[config.mk]
export PLATFORM = asap7
export DESIGN_NAME = snake_ctrl
export DESIGN_NICKNAME = d
export VERILOG_FILES = /design/src/rtl/snake_ctrl.sv
export SDC_FILE = /design/constraint.sdc
export NUM_CORES = 1
export LEC_CHECK = 0
export BUFFER_PORTS_ARGS = -buffer_cell BUFx2_ASAP7_75t_R
export CAP_MARGIN = 10
export CORE_MARGIN = 1
export CORE_UTILIZATION = 35
export CORNER = BC
export CTS_BUF_LIST = BUFx8_ASAP7_75t_R
export CTS_CLUSTER_DIAMETER = 8
export DETAILED_ROUTE_END_ITERATION = 16
export GPL_ROUTABILITY_DRIVEN = 0
export PLACE_DENSITY = 0.66
export RECOVER_POWER = 25
export SETUP_SLACK_MARGIN = 50.0
export SYNTH_ARGS = -nofsm -noshare
export SYNTH_HDL_FRONTEND = slang
export SYNTH_SLANG_ARGS = --single-unit
[constraint.sdc]
# times in ps, capacitances in fF
create_clock -name clk -period 400 [get_ports clk]
set_clock_uncertainty 20 [all_clocks]
set_input_delay 20 -clock clk [delete_from_list [all_inputs] [get_ports clk]]
set_output_delay 20 -clock clk [all_outputs]
set_load 0.5 [all_outputs]
[src/rtl/snake_ctrl.sv]
// Game sequencer for moving_snake: step tick, reversal-filtered direction, length/score, run/pause/over.
// All outputs registered (1-cycle latency); no backpressure, every input is a single-cycle pulse.
module snake_ctrl #(
  parameter int         TICK_DIV = 12500000,
  parameter logic [6:0] INIT_LEN = 7'd3,
  parameter logic [6:0] MAX_LEN  = 7'd100
) (
  input  logic       clk,
  input  logic       rst,
  input  logic       start,
  input  logic       dir_valid,
  input  logic [1:0] dir_req,
  input  logic       food_eaten,
  input  logic       collision,
  output logic [1:0] di,
  output logic [6:0] len,
  output logic       move_tick,
  output logic [1:0] state,
  output logic       win,
  output logic [7:0] score
);

  typedef enum logic [1:0] {
    IDLE  = 2'd0,
    RUN   = 2'd1,
    PAUSE = 2'd2,
    OVER  = 2'd3
  } st_t;

  localparam int            TW        = $clog2(TICK_DIV);
  localparam logic [TW-1:0] TICK_LAST = TW'(TICK_DIV - 1);

  st_t           st_q, st_d;
  logic [TW-1:0] tick_q, tick_d;
  logic [1:0]    pend_q, pend_d;
  logic [2:0]    grow_q, grow_d;
  logic [1:0]    di_d;
  logic [6:0]    len_d;
  logic          move_d;
  logic          win_d;
  logic [7:0]    score_d;
  logic [3:0]    grow_sum;

  always_comb begin
    st_d     = st_q;
    tick_d   = tick_q;
    pend_d   = pend_q;
    grow_d   = grow_q;
    di_d     = di;
    len_d    = len;
    move_d   = 1'b0;
    win_d    = win;
    score_d  = score;
    grow_sum = {1'b0, grow_q} + {3'b000, food_eaten};

    case (st_q)
      IDLE: begin
        tick_d = '0;
        if (start) st_d = RUN;
      end
      RUN: begin
        if (collision) begin
          st_d  = OVER;
          win_d = 1'b0;
        end else if (start) begin
          st_d = PAUSE;
        end else begin
          tick_d = (tick_q == TICK_LAST) ? '0 : tick_q + 1'b1;
          // Reversal is judged against the committed heading, not the pending one.
          if (dir_valid && (dir_req != (di ^ 2'b10))) pend_d = dir_req;
          if (food_eaten && (score != 8'hff)) score_d = score + 8'd1;
          if (tick_q == TICK_LAST) begin
            move_d = 1'b1;
            di_d   = pend_q;
            if ((grow_sum != 4'd0) && (len < MAX_LEN)) begin
              len_d    = len + 7'd1;
              grow_sum = grow_sum - 4'd1;
              if (len + 7'd1 == MAX_LEN) begin
                st_d  = OVER;
                win_d = 1'b1;
              end
            end
          end
          grow_d = (grow_sum > 4'd7) ? 3'd7 : grow_sum[2:0];
        end
      end
      PAUSE: begin
        if (start) st_d = RUN;
      end
      OVER: begin
        if (start) begin
          st_d    = IDLE;
          tick_d  = '0;
          pend_d  = 2'd1;
          grow_d  = 3'd0;
          di_d    = 2'd1;
          len_d   = INIT_LEN;
          win_d   = 1'b0;
          score_d = 8'd0;
        end
      end
      default: st_d = IDLE;
    endcase
  end

  always_ff @(posedge clk) begin
    if (rst) begin
      st_q      <= IDLE;
      tick_q    <= '0;
      pend_q    <= 2'd1;
      grow_q    <= 3'd0;
      di        <= 2'd1;
      len       <= INIT_LEN;
      move_tick <= 1'b0;
      win       <= 1'b0;
      score     <= 8'd0;
    end else begin
      st_q      <= st_d;
      tick_q    <= tick_d;
      pend_q    <= pend_d;
      grow_q    <= grow_d;
      di        <= di_d;
      len       <= len_d;
      move_tick <= move_d;
      win       <= win_d;
      score     <= score_d;
    end
  end

  assign state = st_q;

endmodule

==> flow_metrics.py, run 1 <==
metrics = {
    "outcome": {
        "status": "finished, final reports clean",
    },
    "clocking": {
        "cts_max_level": 2,
        "clock_latency_ps": 39,
        "cts_tree": "built",
        "cts_inserted_buffers": 5,
        "numClockSinks": 50,
        "path_clk_slew_ps": 15,
        "cts_root_buffer": "BUFx8",
        "clockBufferDepth": 2,
    },
    "timing": {
        "worst_pin_slew_ps": 86.4,
        "slew_headroom": 0.730,
        "setup_slack_ps": 93.7,
        "finalCritPeriodShare": 0.766,
        "rsz0062_at_grt": "no",
        "fin_tns_setup_ps": 0,
        "drv_slew": 0,
        "holdWs_ps": 1.04,
        "setup_viol": 0,
        "hold_viol_final": 0,
        "max_freq_ghz": 3.26,
        "post-route-min-period_ps": 306,
    },
    "worst_setup_path": {
        "reg2regPathDepth": 6,
        "worstPathRequired_ps": 406,
        "critPathKind": "reg -> reg",
        "arrival_ps": 313,
        "crit_path_end_kind": "register",
        "setup.worst_path.start_class": "register",
        "crit_fanout": 15,
    },
    "worst_hold_path": {
        "hold_depth": 4,
        "min_path_type": "in -> reg",
    },
    "synth": {
        "yosys_warnings": 1,
        "async_flop_share": 0,
        "ys_seq_area_frac": 0.355,
        "ys_ff_latch": 50,
        "syn_nets": 338,
        "synth_comb_area_leader": "simple AND/OR/NAND/NOR gates",
        "synth_cell_types": 33,
        "synthXorXnorAreaFrac": 0.0626,
        "yosys.area_share.simple": 0.325,
        "synth_cells": 330,
        "synth_compound_area_frac": 0.185,
        "syn_avg_cell_area_um2": 0.124,
        "synthFlopType": "DFFHQNx1",
        "synth_fa_ha_area_frac": 0,
        "synth_area_um2": 41.0,
    },
    "die": {
        "dieArea_um2": 164,
        "fp-row-count": 39,
        "fp.dieW_um": 12.8,
        "io-pin-count": 29,
        "initial_utilization": 0.362,
        "fp.coreArea_um2": 113,
        "die_h_um": 12.8,
    },
    "pwr": {
        "peakVddDrop_mv": 3.20,
        "p_per_area_nw_per_um2": 8070,
        "p_leak_nw": 28.2,
    },
    "global_routing": {
        "grt_pass1_wl_um": 1220,
        "grt_max_degree": 20,
        "grtUsageTotal": 0.0544,
        "overflow": 0,
        "grt_pass1_vias": 2747,
    },
    "detailed_routing": {
        "drc": 0,
        "dr.pass1.iters": 3,
        "wire_per_inst_um": 1.66,
        "first_iter_violations": 56,
        "detail-route-antenna-nets": 0,
        "routed_wl_um": 723,
        "vias": 2895,
        "routed_via_density": 6.66,
    },
    "place": {
        "io_buffer_count": 28,
        "dp.cells": 421,
        "detailedPlace.worstSlack_ps": 93.3,
        "dp_hpwl_um": 538,
        "place_area_um2": 44.1,
    },
    "final_layout": {
        "drive_above_1_share": 0.300,
        "design_area_um2": 45.7,
        "finalNonFillerCells": 435,
        "nNetsFinal": 364,
        "diodes": 0,
        "area_delta_synth_final_pct": 11.5,
    },
    "job": {
        "cap_violations": 0,
    },
}
-- metal layers --
| layer | routed length, um | part of all wire | vias up | GRT usage |
|---|---|---|---|---|
| M1 | - | - | 1195 | - |
| M2 | 319 | 0.44 | 1574 | 0.132 |
| M3 | 345 | 0.48 | 111 | 0.109 |
| M4 | 49 | 0.068 | 15 | 0.0148 |
| M5 | 9 | 0.012 | 0 | 0.00878 |
| M6 | 0 | 0 | 0 | 0 |
| M7 | 0 | 0 | - | 0 |
-- final timing paths --
check	start	slack (ps)	endpoint
worst max-delay path	state[1]	94	score[2]
worst min-delay path	food_eaten	1	grow_q[1]
worst max register to register	state[1]	94	score[2]
worst min register to register	pend_q[1]	25	di[1]
-- repair_timing --
| item | in CTS | in global routing |
|---|---|---|
| setup buffers | 0 | 0 |
| hold buffers | 6 | 0 |
| resized for setup | 0 | 0 |
| endpoints found under the hold margin | 13 | 0 |
-- critical path, cell delays in order (launching register included) --
cell and delay, ps:
DFFHQNx1 61, NOR2x1 40, NAND2x1 45, AO32x1 66, OR4x1 32, AO21x1 18, AOI21x1 8
-- through the flow --
step	power [mW]	utilization
6_report	0.369	0.404
5_1_grt	0.378	0.404
4_1_cts	0.372	0.404
3_5_place_dp	0.239	0.390
3_3_place_gp	0.239	0.390
2_1_floorplan	0.233	-
-- kinds of logic after synthesis --
group / count (synthesis)
xor+xnor: 16
buf+inv: 54
simple gates: 139
compound gates: 71
flops: 50
-- cells in the final DEF (no fill, tap or decap), types with 2 or more instances in the layout --
cell      count
XNOR2x2       6
OA21x2        8
OAI21x1      14
INVx2         3
DFFHQNx1     50
INVx1        37
NOR3x1        4
AND3x1       17
AND4x1        7
OR5x1         8
OA211x2       4
OR2x2        10
OAI22x1       2
BUFx8         6
AO21x1       31
BUFx2        34
OR4x1        19
NOR2x1       10
NAND2x1      20
OR3x1        18
AOI21x1       7
AND2x2       21
XOR2x2       10
NAND3x1       2
-- area by class of cell --
| cell class | instances | area, um2 |
|---|---|---|
| clock inverters | 2 | 0.146 |
| flip-flops and latches | 50 | 14.6 |
| well taps | 78 | 2.27 |
| fillers | 548 | 67.4 |
| inverters | 39 | 1.74 |
| multi-input cells | 226 | 23.5 |
| repair buffers | 34 | 2.48 |
| clock buffers | 6 | 1.05 |
-- cell usage after synthesis, drive strengths merged, types with 7 or more instances --
| cell | number | area (um2) |
|---|---|---|
| OR2 | 10 | 0.875 |
| AO21 | 31 | 2.71 |
| BUF | 15 | 1.24 |
| OA21 | 8 | 0.816 |
| DFFHQN | 50 | 14.6 |
| NAND2 | 20 | 1.75 |
| INV | 39 | 1.74 |
| OAI21 | 14 | 1.63 |
| AND2 | 22 | 1.98 |
| NOR2 | 10 | 0.875 |
| XOR2 | 10 | 1.60 |
| OR4 | 19 | 1.94 |
| OR5 | 8 | 0.933 |
| AND3 | 17 | 1.49 |
| AOI21 | 7 | 0.816 |
| AND4 | 7 | 0.714 |
| OR3 | 19 | 1.68 |
-- sequential cells by signal (all words and copies together), names as in the netlist --
| name | cells |
|---|---|
| score | 8 |
| grow_q | 3 |
| di | 2 |
| pend_q | 2 |
| state | 2 |
| tick_q | 24 |
| win | 1 |
| len | 7 |
| move_tick | 1 |
-- report_power, final --
part	internal (mW)	total, mW	switching (mW)
logic	0.0163	0.0383	0.0221
registers	0.191	0.195	0.00333
clock network	0.0704	0.136	0.0657
No activity file was read; power rests on OpenSTA's default activity.
==> run 2: changes to the inputs <==
Settings changed: PLACE_DENSITY 0.66 to 0.68.
Clock period 400 ps to 264 ps, I/O delays scaled along.
==> flow_metrics.py, run 2 (synthesized netlist as in run 1, its figures left out) <==
metrics = {
    "detailed_routing": {
        "drc": 0,
        "routed_via_density": 6.51,
        "detail-route-antenna-nets": 0,
        "dr.pass1.iters": 3,
        "routed_wl_um": 809,
        "vias": 3198,
        "first_iter_violations": 39,
        "wire_per_inst_um": 1.65,
    },
    "worst_setup_path": {
        "setup.worst_path.start_class": "register",
        "crit_path_end_kind": "register",
        "worstPathRequired_ps": 272,
        "arrival_ps": 245,
        "critPathKind": "reg -> reg",
        "crit_fanout": 5,
    },
    "final_layout": {
        "layout_commonest_cell": "DFFHQNx1",
        "nNetsFinal": 420,
        "largest_reg_flops": 24,
        "area_delta_synth_final_pct": 26.6,
        "max_flop_register": "tick_q",
        "drive_above_1_share": 0.433,
        "final_cell_mix": "48 x DFFHQNx1, 40 x BUFx3, 39 x BUFx2",
        "diodes": 0,
        "design_area_um2": 51.9,
        "largestRegisters": "tick_q (24), score (8), len (7)",
    },
    "place": {
        "io_buffer_count": 28,
        "dp_hpwl_um": 557,
        "place_area_um2": 45.8,
    },
    "die": {
        "io-pin-count": 29,
        "dieArea_um2": 164,
        "fp.dieW_um": 12.8,
        "initial_utilization": 0.362,
        "die_h_um": 12.8,
        "fp-row-count": 39,
        "fp.coreArea_um2": 113,
    },
    "pwr": {
        "p_leak_nw": 37.6,
        "p_per_area_nw_per_um2": 11000,
        "peakVddDrop_mv": 5.12,
        "p_total_uw": 574,
    },
    "global_routing": {
        "grt_pass1_wl_um": 1340,
        "grt_max_degree": 19,
        "grt_pass1_vias": 3008,
        "overflow": 0,
        "grtUsageTotal": 0.0613,
    },
    "clocking": {
        "numClockSinks": 50,
        "clockBufferDepth": 2,
        "cts_inserted_buffers": 5,
        "cts_root_buffer": "BUFx8",
        "path_clk_slew_ps": 13,
        "clock_latency_ps": 38,
        "cts_tree": "built",
        "cts_max_level": 2,
    },
    "timing": {
        "max_freq_ghz": 4.22,
        "rsz0062_at_grt": "yes",
        "finalCritPeriodShare": 0.898,
        "fin_tns_setup_ps": 0,
        "drv_slew": 0,
        "setup_viol": 0,
        "worst_pin_slew_ps": 51.0,
        "holdWs_ps": -0.518,
        "hold_viol_final": 1,
        "slew_headroom": 0.841,
        "post-route-min-period_ps": 237,
    },
    "job": {
        "cap_violations": 0,
    },
    "worst_hold_path": {
        "min_path_type": "in -> reg",
    },
    "outcome": {
        "status": "complete, but fails checks",
        "failed_checks": "hold timing",
    },
}
[run 2: final cells by class]
| type | instances | area, um2 |
|---|---|---|
| sequential | 50 | 14.6 |
| clock buffer | 6 | 1.05 |
| fill | 563 | 61.2 |
| multi-input combinational | 227 | 24.3 |
| clock inverter | 2 | 0.102 |
| tap | 78 | 2.27 |
| timing repair buffer | 89 | 7.74 |
| inverter | 39 | 1.84 |
[run 2: through the flow]
step           worst slack, ps  std cells  utilization  hold WS [ps]
2_1_floorplan             21.0        330            -          3.87
3_3_place_gp              18.2        434        0.405          20.5
3_5_place_dp              15.1        434        0.405          20.8
4_1_cts                   25.5        476        0.445         0.509
5_1_grt                   22.4        491        0.459        -0.669
6_report                  26.8        491        0.459        -0.518
[run 2: what timing repair did]
action                                 in CTS  in global routing
setup buffers                              22                 15
setup endpoints to repair                  38                 41
gates resized for setup                    13                  3
cloned                                      2                  0
endpoints found under the hold margin      25                  0
hold buffers                               10                  0
pin swaps                                  26                 18
[run 2: final timing paths]
check               to  cells after the start  slack [ps]       from
max          grow_q[1]                      6          27  tick_q[0]
min           state[0]                      3        -0.5      start
max reg2reg  grow_q[1]                      6          27  tick_q[0]
min reg2reg  tick_q[9]                      2          27  tick_q[9]
[run 2: layer usage]
metal	share of wire	wire length [um]	GRT usage	vias to the layer above
M7	0	0	0	-
M6	0	0	0	0
M5	0.021	17	0.0140	0
M4	0.066	53	0.0168	24
M3	0.51	413	0.129	125
M2	0.40	323	0.136	1741
M1	-	-	-	1308
[run 2: worst max-delay path, stage by stage, from the launching register on]
cell and delay, ps:
DFFHQNx1 39, OR4x1 33, OR5x1 37, OR4x1 36, AND4x1 17, OR5x1 33
NAND3x1 10
[run 2: power by group]
group          switching, mW  leakage [nW]  internal [mW]
clock network         0.0949         0.962          0.105
registers            0.00431          8.17          0.290
logic                 0.0402          28.5         0.0387
